==> src/rtl/mux_rr_reg.sv <==
// Multi-channel valid/ready multiplexer with fixed-select or round-robin arbitration,
// feeding one registered output stage that sustains one word per cycle.
module mux_rr_reg #(
   parameter int WIDTH = 32,
   parameter int N_IN  = 4,
   parameter int SEL_W = (N_IN > 2) ? $clog2(N_IN) : 1
) (
   input  logic                  clk,
   input  logic                  rst,
   input  logic [N_IN*WIDTH-1:0] in_data,
   input  logic [N_IN-1:0]       in_valid,
   output logic [N_IN-1:0]       in_ready,
   input  logic                  mode,
   input  logic [SEL_W-1:0]      select,
   output logic [WIDTH-1:0]      out_data,
   output logic                  out_valid,
   input  logic                  out_ready,
   output logic [SEL_W-1:0]      out_idx
);

   typedef enum logic {
      MODE_FIXED = 1'b0,
      MODE_RR    = 1'b1
   } mode_e;

   logic [WIDTH-1:0] out_data_q, out_data_d;
   logic             out_valid_q, out_valid_d;
   logic [SEL_W-1:0] out_idx_q, out_idx_d;
   logic [SEL_W-1:0] rr_ptr_q, rr_ptr_d;

   logic             load_en;
   logic             fix_hit;
   logic             rr_hit;
   logic             grant_valid;
   logic             take;
   logic [SEL_W-1:0] rr_gnt;
   logic [SEL_W-1:0] gnt;

   assign load_en = !out_valid_q || out_ready;
   assign fix_hit = (int'(select) < N_IN) && in_valid[select];

   // Search starts one past the last granted channel, so that channel ends up last in line.
   always_comb begin
      // NOTE: every variable gets a default before any conditional assignment, so no latch is inferred.
      rr_hit = 1'b0;
      rr_gnt = '0;
      for (int k = 1; k <= N_IN; k++) begin
         if (!rr_hit && in_valid[SEL_W'((int'(rr_ptr_q) + k) % N_IN)]) begin
            rr_hit = 1'b1;
            rr_gnt = SEL_W'((int'(rr_ptr_q) + k) % N_IN);
         end
      end
   end

   assign grant_valid = (mode == MODE_RR) ? rr_hit : fix_hit;
   assign gnt         = (mode == MODE_RR) ? rr_gnt : select;
   assign take        = grant_valid && load_en && !rst;

   always_comb begin
      in_ready = '0;
      if (take) in_ready[gnt] = 1'b1;
   end

   always_comb begin
      out_data_d  = out_data_q;
      out_idx_d   = out_idx_q;
      out_valid_d = out_valid_q && !out_ready;
      rr_ptr_d    = rr_ptr_q;
      if (take) begin
         out_data_d  = in_data[gnt*WIDTH +: WIDTH];
         out_idx_d   = gnt;
         out_valid_d = 1'b1;
         if (mode == MODE_RR) rr_ptr_d = gnt;
      end
   end

   // Reset parks the pointer on the last channel so channel 0 wins the first round-robin grant.
   always_ff @(posedge clk) begin
      // NOTE: state registers use non-blocking assignment so every flop samples pre-edge values.
      if (rst) begin
         out_data_q  <= '0;
         out_valid_q <= 1'b0;
         out_idx_q   <= '0;
         rr_ptr_q    <= SEL_W'(N_IN - 1);
      end else begin
         out_data_q  <= out_data_d;
         out_valid_q <= out_valid_d;
         out_idx_q   <= out_idx_d;
         rr_ptr_q    <= rr_ptr_d;
      end
   end

   assign out_data  = out_data_q;
   assign out_valid = out_valid_q;
   assign out_idx   = out_idx_q;

endmodule

==> config.mk <==
export PLATFORM = asap7
export DESIGN_NAME = mux_rr_reg
export DESIGN_NICKNAME = d
export VERILOG_FILES = /design/src/rtl/mux_rr_reg.sv
export SDC_FILE = /design/constraint.sdc
export NUM_CORES = 1
export LEC_CHECK = 0
export ABC_AREA = 1
export BUFFER_PORTS_ARGS = -buffer_cell BUFx2_ASAP7_75t_R
export CORE_MARGIN = 1
export CORE_UTILIZATION = 45
export CORNER = BC
export DETAILED_ROUTE_END_ITERATION = 6
export MAX_ROUTING_LAYER = M5
export PLACE_DENSITY_LB_ADDON = 0.3
export SLEW_MARGIN = 5
export SYNTH_ARGS = -nofsm -noshare
export SYNTH_HDL_FRONTEND = slang
export SYNTH_SLANG_ARGS = --single-unit
==> constraint.sdc <==
# times in ps, capacitances in fF
create_clock -name clk -period 320 [get_ports clk]
set_input_delay 64 -clock clk [delete_from_list [all_inputs] [get_ports clk]]
set_output_delay 64 -clock clk [all_outputs]
set_load 3 [all_outputs]
### Word level (Yosys, flattened, before mapping)

Cells that the tools add are included.

| storage, ports and cells | value |
|---|---|
| register bits | 37 |
| bits of input ports | 138 |
| output and inout port bits | 39 |
| word-level logic and storage cells | 59 |

| cells by class | value |
|---|---|
| $add $sub $neg | 4 |
| $lt $le $gt $ge | 7 |
| shifts and indexed selects | 1 |
| mux-type cells | 28 |
| reductions and logical operators | 15 |

Operator list:

| operator | number |
|---|---|
| $shiftx A128 B8 Y32 | 1 |
| $lt A2 B4 Y1 const B | 4 |
| $mux W1 | 16 |
| $bmux W1 S2 | 5 |
| $mux W2 | 5 |
| $logic_and A1 B1 Y1 | 7 |
| $logic_not A1 Y1 | 6 |
| $lt A2 B3 Y1 const B | 2 |
| $add A2 B1 Y2 const B | 2 |
| $add A2 B2 Y2 const B | 2 |
| $mux W4 | 1 |
| $demux W1 S2 | 1 |
| $ge A2 B1 Y1 const B | 1 |
| $reduce_and A2 Y1 | 1 |
| $logic_or A1 B1 Y1 | 1 |

### Depth between registers and ports, before layout

Gate-level depths: netlist of the first run.

| logic depth | value |
|---|---|
| depth in word-level cells | 20 |
| mapped depth | 15 |
| mapped depth without buffers | 12 |

### Least setup slack after synthesis of the first run

No wires, ideal clock.

| timing | value |
|---|---|
| kind | input to output |
| start | input port in_valid[2] |
| end | output port in_ready[3] |
| arrival time | 239.5 ps |
| data required time | 256.0 ps |
| setup slack | 16.5 ps |
| cell stages on the path | 11 |
| buffers on the path | 1 |
| cell sequence | INVx1 > NAND2x1 > NAND2x1 > NAND2x1 > NOR2x1 > AOI21x1 > NAND2x1 > OAI21x1 > NOR2x2 > BUFx6f > AND2x2 |

| between the ends | value |
|---|---|
| longest elaborated chain between the ends | 19 |
| elaborated cells on any way between the ends | 38 |
| those cells by class | order compare: 2; mux: 27; reduce/logical: 9 |

Ends and longest elaborated chain:

| element | line | text |
|---|---|---|
| start: declaration | 11 | `input logic [N_IN-1:0] in_valid,` |
| $bmux W1 S2 | 48 | `if (!rr_hit && in_valid[SEL_W'((int'(rr_ptr_q) + k) % N_IN)]) begin` |
| $mux W1 (implied by the code) (2 in a row) | 48 |  |
| $mux W1 | 48 |  |
| $logic_not A1 Y1 | 48 |  |
| $logic_and A1 B1 Y1 | 48 |  |
| $mux W1 | 48 |  |
| $logic_not A1 Y1 | 48 |  |
| $logic_and A1 B1 Y1 | 48 |  |
| [2 not listed] | n/a |  |
| $logic_and A1 B1 Y1 | 48 |  |
| $mux W2 | 48 |  |
| $mux W2 | 56 | `assign gnt = (mode == MODE_RR) ? rr_gnt : select;` |
| $lt A2 B3 Y1 (implied by the code) / $ge A2 B1 Y1 (equally long branches) | 61 | `if (take) in_ready[gnt] = 1'b1;` |
| $logic_and A1 B1 Y1 (implied by the code) | 61 |  |
| $mux W1 (implied by the code) | 61 |  |
| $demux W1 S2 | 61 |  |
| $mux W4 * | 61 |  |
| end: declaration | 12 | `output logic [N_IN-1:0] in_ready,` |

Mark *: on every way between the ends. The rest lies on a longest branch, timed or not. The select of a mux whose other input is x is not followed.

### Worst setup path in the final report of the first run

| timing | value |
|---|---|
| start | register rr_ptr_q[0] |
| end | register out_data_q[9], in the netlist out_data[9] |

| between the ends | value |
|---|---|
| longest elaborated chain between the ends | 17 |
| elaborated cells on any way between the ends | 35 |
| those cells by class | add/sub: 4; shift: 1; mux: 22; reduce/logical: 8 |

Ends and longest elaborated chain:

| element | line | text |
|---|---|---|
| start: declaration | 29 | `logic [SEL_W-1:0] rr_ptr_q, rr_ptr_d;` |
| start signal: assignment | 84 | `rr_ptr_q <= SEL_W'(N_IN - 1);` |
| start signal: assignment | 89 | `rr_ptr_q <= rr_ptr_d;` |
| parallel branches: the longest is 17 deep, another holds $add A2 B1 Y2 | n/a |  |
| end signal: assignment | 86 | `out_data_q <= out_data_d;` |
| end: declaration | 26 | `logic [WIDTH-1:0] out_data_q, out_data_d;` |

Several ways; the timed one is not identified. The select of a mux whose other input is x is not followed.
A chain may end at the register's enable or synchronous reset.

==> results of run 1 <==
-- worst min-delay path: cells and delay by family --
family | cells | cell delay, ps
AND/OR/NAND/NOR | 1 | 8
AO/OA/AOI/OAI | 1 | 10
buffers and inverters | 1 | 11
-- final cells by class --
cell class	count	area share (%)
Clock buffer	6	1.35
Inverter	52	3.41
Timing Repair Buffer	210	23.9
Clock inverter	2	0.248
Sequential cell	37	15.3
Tap cell	78	3.23
Multi-Input combinational cell	361	52.5
-- cell usage after synthesis --
master,instances
NAND2x1,128
AOI21x1,58
NOR2x1,52
INVx1,48
DFFHQNx1,37
AND2x2,32
OAI21x1,26
AO21x1,23
OA21x2,16
AOI211x1,15
BUFx2,14
BUFx3,9
BUFx4f,4
BUFx6f,4
NAND2x2,3
INVx2,2
INVx3,2
NOR2x2,2
OA211x2,2
AO31x2,1
BUFx12f,1
BUFx5,1
NAND3x1,1
XNOR2x1,1
XOR2x1,1
-- through the flow --
step	setup TNS (ps)	instance area (sq um)	std cells	utilization (%)
floorplan	0	52.7	483	-
global placement	0	66.5	719	58.8
detailed placement	0	66.5	719	58.8
CTS	-9.08	69.7	741	61.6
global route	-41.9	70.5	746	62.3
finish	-57.2	70.5	746	62.3
-- metal layers --
metal  share of wire (%)  track usage (%)  up-vias
M1                     -                -     1889
M2                    38             22.0     2248
M3                    45             18.8      311
M4                   9.2             2.43      115
M5                   7.8             4.54        0
M6                     0                -        0
M7                     0                -        -
-- cell families after synthesis --
kind of cell / synth area share (%)
simple gates: 36.9
buf+inv: 10.6
compound gates: 31.4
flops: 20.5
xor+xnor: 0.664
-- state kept, by name, summed over array words and instances, names as in the netlist --
name and cells:
out_valid 1, out_idx 2, rr_ptr_q 2, out_data 32
-- timing repair --
item | CTS | global route
resized for setup | 18 | 6
gates cloned | 1 | 0
pin swaps | 18 | 14
setup buffers | 13 | 5
setup endpoints to repair | 4 | 4
-- path summary, 6_finish.rpt --
path | startpoint | end | slack, ps | cells past startpoint
worst max-delay path | rr_ptr_q[0] | out_data[9] | -7 | 16
worst min-delay path | in_data[16] | out_data[16] | 39 | 3
worst max register to register | rr_ptr_q[0] | out_data[9] | -7 | 16
worst min register to register | out_data[26] | out_data[26] | 45 | 2
-- power groups by stage --
stage / registers (uW) / logic [uW] / clock network, uW
6_report: 212 / 412 / 151
4_1_cts: 212 / 403 / 153
2_1_floorplan: 216 / 300 / 0
3_3_place_gp: 218 / 381 / 0
3_5_place_dp: 218 / 384 / 0
5_1_grt: 213 / 432 / 158
==> metrics.cfg, run 1 <==
[critical_path]
critPathSlowestCell=DFFHQNx1
cp-end-kind=flip-flop
slowest_delay_ps=44
critPathLaunchType=flip-flop
critical_path_class=reg -> reg
path_max_fanout=64
cp.arrival_ps=367
crit_chain=BUFx6f, BUFx12f, NAND2x2, AOI21x1, NOR2x2, INVx2, BUFx3, NOR2x1, NOR2x1, OAI21x1, BUFx6f, BUFx24, NAND2x1, AOI21x1, NOR2x1, AOI21x1
crit_family=buffers and inverters
critical_path_buf_inv_count=6
cp.required_ps=361

[place]
pre_cts_ws_ps=5.00
dp_hpwl_mm=1.04
place.gp.congestion=0.589
port_buffers=176

[synth]
ys_ff_latch=37
synth_nets=621
synth_cells=483
synth_top_area_share_pct=21.2
yosysWarnings=1
syn_area_sq_um=52.7
ys_seq_area_share_pct=20.5
yosys.area.top_type=NAND2x1
synth.area.top_cells=NAND2x1 (21%), DFFHQNx1 (20%), AOI21x1 (13%), NOR2x1 (8.6%), OAI21x1 (5.8%)
avgSynthCellArea_sq_um=0.109
yosysUniqueCellTypes=25

[floorplan]
die_x_microns=12.8
ios=177
die_h_microns=12.8
rows=39
start_util_pct=46.6
fp.coreArea_sq_um=113
die_area_sq_um=164

[status]
failed_checks=negative setup slack
status=complete, but fails checks

[finish]
nets=805
syn_to_final_growth_pct=33.7
area.sequential_sq_um=10.8
layout_common_cells=BUFx2 (173), NAND2x1 (119), AOI21x1 (58)
final_common_cell=BUFx2
fillers=655
layout-drive-gt1-share_pct=43.6
antenna_cells=0
multi_input_area_sq_um=37.0

[detailed_routing]
dr_wl_m3_microns=581
drt-initial-drc-count=37
drt_pass1_iterations=3
routed_wl_mm=1.30
dr_wl_m4_microns=119
vias=4563
avgRoutedWirePerCell_microns=1.74
vias_per_cell=6.12
wl_m2_microns=493
drtAntennaViolNets=0
drc_errors=0

[timing]
worst_pin_slew_ps=167
drv_slew=0
skew_ps=2.16
maxSlewHeadroom_pct=47.7
fmax_mhz=3060
rsz0062_at_grt=yes
final_hold_viol_count=0
timing.hold.ws_ps=38.7
period_needed_ps=327
setup_ws_ps=-6.76
finalCritPeriodShare_pct=102
setup_viol=14

[global_route]
grt_max_degree=65
globalRouteTotalUtil_pct=12.7
grt_pass1_wl_mm=2.12
grt_pass1_vias=4795
gr-total-overflow=0

[pwr]
p_int_uw=462
leakage_uw=0.0434
pwr-share-clk_pct=19.5
comb_power_share_pct=53.2
switching_share_pct=40.4
power_switching_uw=314
vdd_ir_drop_max_mv=5.93
powerDensity_nw_per_um2=11000
finalPower_uw=776
seqPwrFrac_pct=27.3

[cts]
cts_root_buffer=BUFx4
clockBufferDepth=2
cts_made_buffers=5
clk_pin_slew_worst_paths_ps=19
ctsHtreeMaxLevel=2
clock_latency_ps=42
cts_tree=done
cts-hold-fix-buffers=0
clock_sinks=37

[run]
maxCapViolCount=0

[worst_hold_path]
min_path_type=in -> reg

Note: power is estimated with default switching activity, not from simulation.
==> inputs of run 2 (changes only) <==
- CAP_MARGIN: unset -> 5
- CORE_UTILIZATION: 45 -> 40
- SLEW_MARGIN: 5 -> unset
==> run 2 against run 1 <==
The run still ends with negative setup slack unresolved. Sequential cell count unchanged. Routed wire length increased by 2.2%. Register-to-register slack got worse by 6 ps. Cell count increased by 1.1%. Maximum frequency decreased by 1.9%. Critical path type unchanged. Highest routed layer unchanged.
==> metrics.cfg, run 2 (synthesis gave the netlist of run 1 again) <==
[finish]
layout_common_cells=BUFx2 (172), NAND2x1 (125), AOI21x1 (58)
layout-drive-gt1-share_pct=42.8  ; -0.73 points
largest_reg_flops=32  ; unchanged
nets=807  ; +0.25%
design_area_sq_um=70.4  ; about the same
final_common_cell=BUFx2
syn_to_final_growth_pct=33.6  ; about the same
antenna_cells=0  ; unchanged
fillers=731  ; +12%

[timing]
fmax_mhz=3000  ; -1.9%
skew_ps=2.54  ; +0.380 ps
maxSlewHeadroom_pct=50.0  ; +2.2 points
rsz0062_at_grt=yes
setup_ws_ps=-12.9  ; -6.16 ps
final_hold_viol_count=0  ; unchanged
period_needed_ps=333  ; +6.16 ps
setup_viol=21  ; +7
finalCritPeriodShare_pct=104  ; +1.9 points
drv_slew=0  ; unchanged
setup_tns_ps=-140  ; -83.0 ps
worst_pin_slew_ps=160  ; -7.12 ps

[detailed_routing]
vias_per_cell=5.98  ; -2.2%
vias=4509  ; -1.2%
drc_errors=0  ; unchanged
drtAntennaViolNets=0  ; unchanged
wl_m2_microns=516  ; +4.7%
routed_wl_mm=1.32  ; +2.2%
dr_wl_m4_microns=146  ; +23%
avgRoutedWirePerCell_microns=1.76  ; +1.2%
drt-initial-drc-count=59  ; +59%
drt_pass1_iterations=4  ; +1
dr_wl_m3_microns=581  ; unchanged

[floorplan]
fp.coreArea_sq_um=130  ; +15%
die_x_microns=13.5  ; +5.1%
start_util_pct=40.6  ; -6.0 points
ios=177  ; unchanged
die_h_microns=13.5  ; +5.1%
die_area_sq_um=182  ; +10%
rows=42  ; +7.7%

[critical_path]
cp-end-kind=flip-flop
slowest_delay_ps=44  ; about the same
rrSetupSlack_ps=-13  ; -6 ps
crit_chain=BUFx6f, BUFx6f, OAI21x1, BUFx6f, NAND2x1, NAND2x1, BUFx3, OAI21x1, NOR2x1, OAI21x1, BUFx3, BUFx24, NAND2x1, AOI21x1, NOR2x1, AOI21x1
critical_path_class=reg -> reg
crit_family=buffers and inverters
cp.required_ps=359  ; about the same
critPathLaunchType=flip-flop
critPathSlowestCell=DFFHQNx2
critical_path_buf_inv_count=6  ; unchanged
path_max_fanout=64  ; unchanged
cp.arrival_ps=372  ; +5 ps

[cts]
cts_tree=done
clock_sinks=37  ; unchanged
cts_made_buffers=5  ; unchanged
cts_root_buffer=BUFx4
clockBufferDepth=2  ; unchanged
clock_latency_ps=42  ; about the same
clk_pin_slew_worst_paths_ps=19  ; about the same
ctsHtreeMaxLevel=2  ; unchanged
cts-hold-fix-buffers=0  ; unchanged

[global_route]
gr-total-overflow=0  ; unchanged
globalRouteTotalUtil_pct=11.6  ; -1.1 points
grt_max_degree=65  ; unchanged
grt_pass1_wl_mm=2.09  ; -1.4%
grt_pass1_vias=4569  ; -4.7%

[run]
maxCapViolCount=0  ; unchanged

[pwr]
finalPower_uw=776  ; about the same
powerDensity_nw_per_um2=11000  ; about the same
vdd_ir_drop_max_mv=2.59  ; -56%
leakage_uw=0.0431  ; -0.66%

[place]
dp_hpwl_mm=1.06  ; +1.4%
pre_cts_ws_ps=9.86  ; +4.86 ps
placed_cell_area_sq_um=66.8  ; +0.35%
port_buffers=176  ; unchanged
place.gp.congestion=0.613  ; +4.0%

[status]
failed_checks=negative setup slack
status=complete, but fails checks

[worst_hold_path]
min_path_type=in -> reg

run 2: layout make-up:
cell class / count / area [sq um] / share of cell area (%)
repair buffers: 212 / 17.0 / 24.1
clock inverters: 1 / 0.0729 / 0.104
flip-flops and latches: 37 / 10.8 / 15.4
inverters: 52 / 2.41 / 3.42
clock buffers: 7 / 1.06 / 1.51
multi-input cells: 361 / 36.6 / 52.0
well taps: 84 / 2.45 / 3.48
run 2: repair_timing:
item,CTS,global route
endpoints found under the setup margin,4,18
setup buffers,12,7
pin swaps,15,11
hold endpoints to repair,0,0
resized for setup,9,11
run 2: path summary, 6_finish.rpt:
path                                  start  cells after the start      endpoint
worst max-delay path            rr_ptr_q[0]                     16   out_data[3]
worst min-delay path            in_data[14]                      3  out_data[14]
worst max register to register  rr_ptr_q[0]                     16   out_data[3]
worst min register to register  out_data[5]                      2   out_data[5]
run 2: metal layers:
metal	part of all wire, %	track usage [%]
M4	11	3.09
M3	44	17.1
M2	39	20.1
M5	6.0	3.02
M7	0	-
M6	0	-
run 2: report_power, final:
part | total [uW] | switching [uW] | internal (uW) | leakage, uW
registers | 212 | 9.35 | 203 | 0.00595
logic | 411 | 235 | 176 | 0.0361
clock network | 153 | 64.8 | 88.1 | 0.000973
total | 776 | 309 | 467 | 0.0431
run 2: metrics by stage:
step / utilization (%) / hold WS, ps / instances
finish: 54.2 / 37.8 / 754
CTS: 53.3 / 37.1 / 747
detailed placement: 51.4 / 45.3 / 727
global route: 54.2 / 37.6 / 754
floorplan: - / 44.1 / 483
global placement: 51.4 / 45.3 / 727
run 2: worst register-to-register path, stage delays in order (launching register included):
cell	delay [ps]
DFFHQNx2	44
BUFx6f	19
BUFx6f	20
OAI21x1	14
BUFx6f	16
NAND2x1	10
NAND2x1	16
BUFx3	16
OAI21x1	8
NOR2x1	10
OAI21x1	10
BUFx3	17
BUFx24	20
NAND2x1	81
AOI21x1	14
NOR2x1	11
AOI21x1	7
==> inputs of run 3 (changes only) <==
- ABC_AREA: 1 -> unset
==> run 3 against run 2 <==
The flow now finishes without violations. Core utilization fell by 2.2 points. Synthesized cell count decreased by 21%. Clock power shrank 27%. Maximum frequency increased by 7.0%. Routed wire length increased by 1.1%. Critical endpoint is now in_ready[0]. Largest power group unchanged. Highest routed layer unchanged.
==> metrics.cfg, run 3 <==
[status]
status=finished, final reports clean

[timing]
worst_pin_slew_ps=129  ; -31.5 ps
period_needed_ps=311  ; -21.7 ps
setup_viol=0  ; -100%
skew_ps=3.03  ; +0.486 ps
maxSlewHeadroom_pct=59.8  ; +9.8 points
finalCritPeriodShare_pct=97.3  ; -6.8 points
drv_slew=0  ; unchanged
setup_tns_ps=0  ; +140 ps
timing.hold.ws_ps=41.3  ; +3.52 ps
fmax_mhz=3210  ; +7.0%
final_hold_viol_count=0  ; unchanged
rsz0062_at_grt=no

[synth]
netlist_top_cells_count=AO21x1 (72), OA211x2 (68), INVx1 (46)
synthFlopType=DFFHQNx1
yosysWarnings=1  ; unchanged
synth_most_common_cell=AO21x1
synth.area.top_cells=DFFHQNx1 (23%), OA211x2 (17%), AO21x1 (14%), NOR3x1 (11%), AO221x2 (5.9%)
synth_cells=382  ; -21%
avgSynthCellArea_sq_um=0.121  ; +11%
synth_top_area_share_pct=23.3  ; +2.0 points
ys_ff_latch=37  ; unchanged
yosysUniqueCellTypes=28  ; +12%
syn_area_sq_um=46.3  ; -12%
ys_seq_area_share_pct=23.3  ; +2.8 points
synthArstFlopShare_pct=0  ; unchanged
synth_nets=520  ; -16%
yosys.area.top_type=DFFHQNx1

[cts]
clock_latency_ps=42  ; about the same
cts_tree=done
cts_made_buffers=5  ; unchanged
cts_root_buffer=BUFx4
ctsHtreeMaxLevel=2  ; unchanged
clk_pin_slew_worst_paths_ps=18  ; about the same
clockBufferDepth=2  ; unchanged
clock_sinks=37  ; unchanged
cts_setup_buffers=0  ; -12

[detailed_routing]
drt_pass1_iterations=4  ; unchanged
vias=4409  ; -2.2%
drt-initial-drc-count=157  ; +170%
drtAntennaViolNets=0  ; unchanged
routed_wl_mm=1.34  ; +1.1%
vias_per_cell=7.26  ; +21%
avgRoutedWirePerCell_microns=2.20  ; +26%
drc_errors=0  ; unchanged

[global_route]
gr-total-overflow=0  ; unchanged
grt_max_degree=43  ; -34%
grt_pass1_wl_mm=2.08  ; -0.67%
grt_pass1_vias=4319  ; -5.5%
globalRouteTotalUtil_pct=12.6  ; +1.0 points

[run]
maxCapViolCount=0  ; unchanged

[floorplan]
start_util_pct=41.1  ; +0.54 points
die_h_microns=12.8  ; -5.3%
die_area_sq_um=163  ; -10%
fp.coreArea_sq_um=113  ; -13%
ios=177  ; unchanged
die_x_microns=12.8  ; -5.3%
rows=39  ; -7.1%

[critical_path]
critical_path_class=reg -> out
critPathLaunchType=flip-flop
path_max_fanout=10  ; -84%
cp.required_ps=256  ; -103 ps
cp.arrival_ps=247  ; -125 ps
cp-end-kind=primary output

[finish]
syn_to_final_growth_pct=26.5
antenna_cells=0  ; unchanged
multi_input_area_sq_um=28.8  ; -21%
final_common_cell=BUFx2
largest_reg_flops=32  ; unchanged
layout-drive-gt1-share_pct=57.5  ; +15 points
area.sequential_sq_um=10.8  ; -0.13%
nets=666  ; -17%
fillers=646  ; -12%
design_area_sq_um=58.6  ; -17%
layout_common_cells=BUFx2 (177), AO21x1 (72), OA211x2 (68)

[place]
place.gp.congestion=0.599  ; -2.3%
placed_cell_area_sq_um=57.8  ; -13%
dp_hpwl_microns=988  ; -6.5%
port_buffers=176  ; unchanged

[pwr]
leakage_uw=0.0311  ; -28%
powerDensity_nw_per_um2=11100  ; +1.1%
vdd_ir_drop_max_mv=3.61  ; +39%

[worst_hold_path]
min_path_type=in -> reg

run 3: critical path, cell delays in order (launching register included):
cell      delay (ps)
DFFHQNx1          57
INVx1             21
OR4x1             27
AO21x1            18
AND4x1            17
OA21x2            26
AND2x2            19
BUFx2             16
run 3: layer usage:
metal  global-route usage, %  share of wire (%)  wire, microns
M6                         -                  0              0
M5                      5.59                9.9            132
M7                         -                  0              0
M2                      21.0                 36            487
M3                      18.1                 44            585
M4                      2.89                 10            134
run 3: area by class of cell:
cell class | instances | share of cell area [%]
Clock buffer | 7 | 1.19
Clock inverter | 1 | 0.124
Inverter | 46 | 3.43
Multi-Input combinational cell | 250 | 49.2
Sequential cell | 37 | 18.4
Tap cell | 78 | 3.88
Timing Repair Buffer | 188 | 23.8
run 3: power by group:
| part | total (uW) | switching, uW | internal, uW |
|---|---|---|---|
| clock network | 111 | 60.4 | 50.6 |
| registers | 242 | 24.2 | 218 |
| logic | 300 | 143 | 157 |
| total | 653 | 228 | 425 |
run 3: path summary, 6_finish.rpt:
check | startpoint | end | slack (ps) | depth (start not counted)
max | rr_ptr_q[1] | in_ready[0] | 9 | 7
min | out_ready | out_valid | 41 | 3
max reg2reg | rr_ptr_q[1] | out_data[29] | 75 | 7
min reg2reg | out_data[0] | out_data[0] | 51 | 2
run 3: per-stage QoR:
| step | util [%] | setup slack [ps] | power (uW) | cells |
|---|---|---|---|---|
| after global placement | 51.4 | 29.1 | 547 | 599 |
| final | 52.1 | 8.75 | 653 | 607 |
| after global routing | 52.1 | 1.09 | 674 | 607 |
| after detailed placement | 51.4 | 27.9 | 549 | 599 |
| after CTS | 52.0 | 6.40 | 655 | 607 |
| after floorplan | - | 28.7 | 483 | 382 |
run 3: repair_timing:
item,in CTS,in global routing
setup endpoints to repair,0,2
endpoints found under the hold margin,0,0
resized for setup,0,1
hold buffers,0,0
run 3: cell families (layout without fill, tap and decap cells):
logic type / after synthesis / in the layout / synth area share, %
flip-flops: 37 / 37 / 23.3
buffers and inverters: 95 / 242 / 14.5
AND/OR/NAND/NOR: 65 / 65 / 17.5
AO/OA/AOI/OAI: 185 / 185 / 44.7
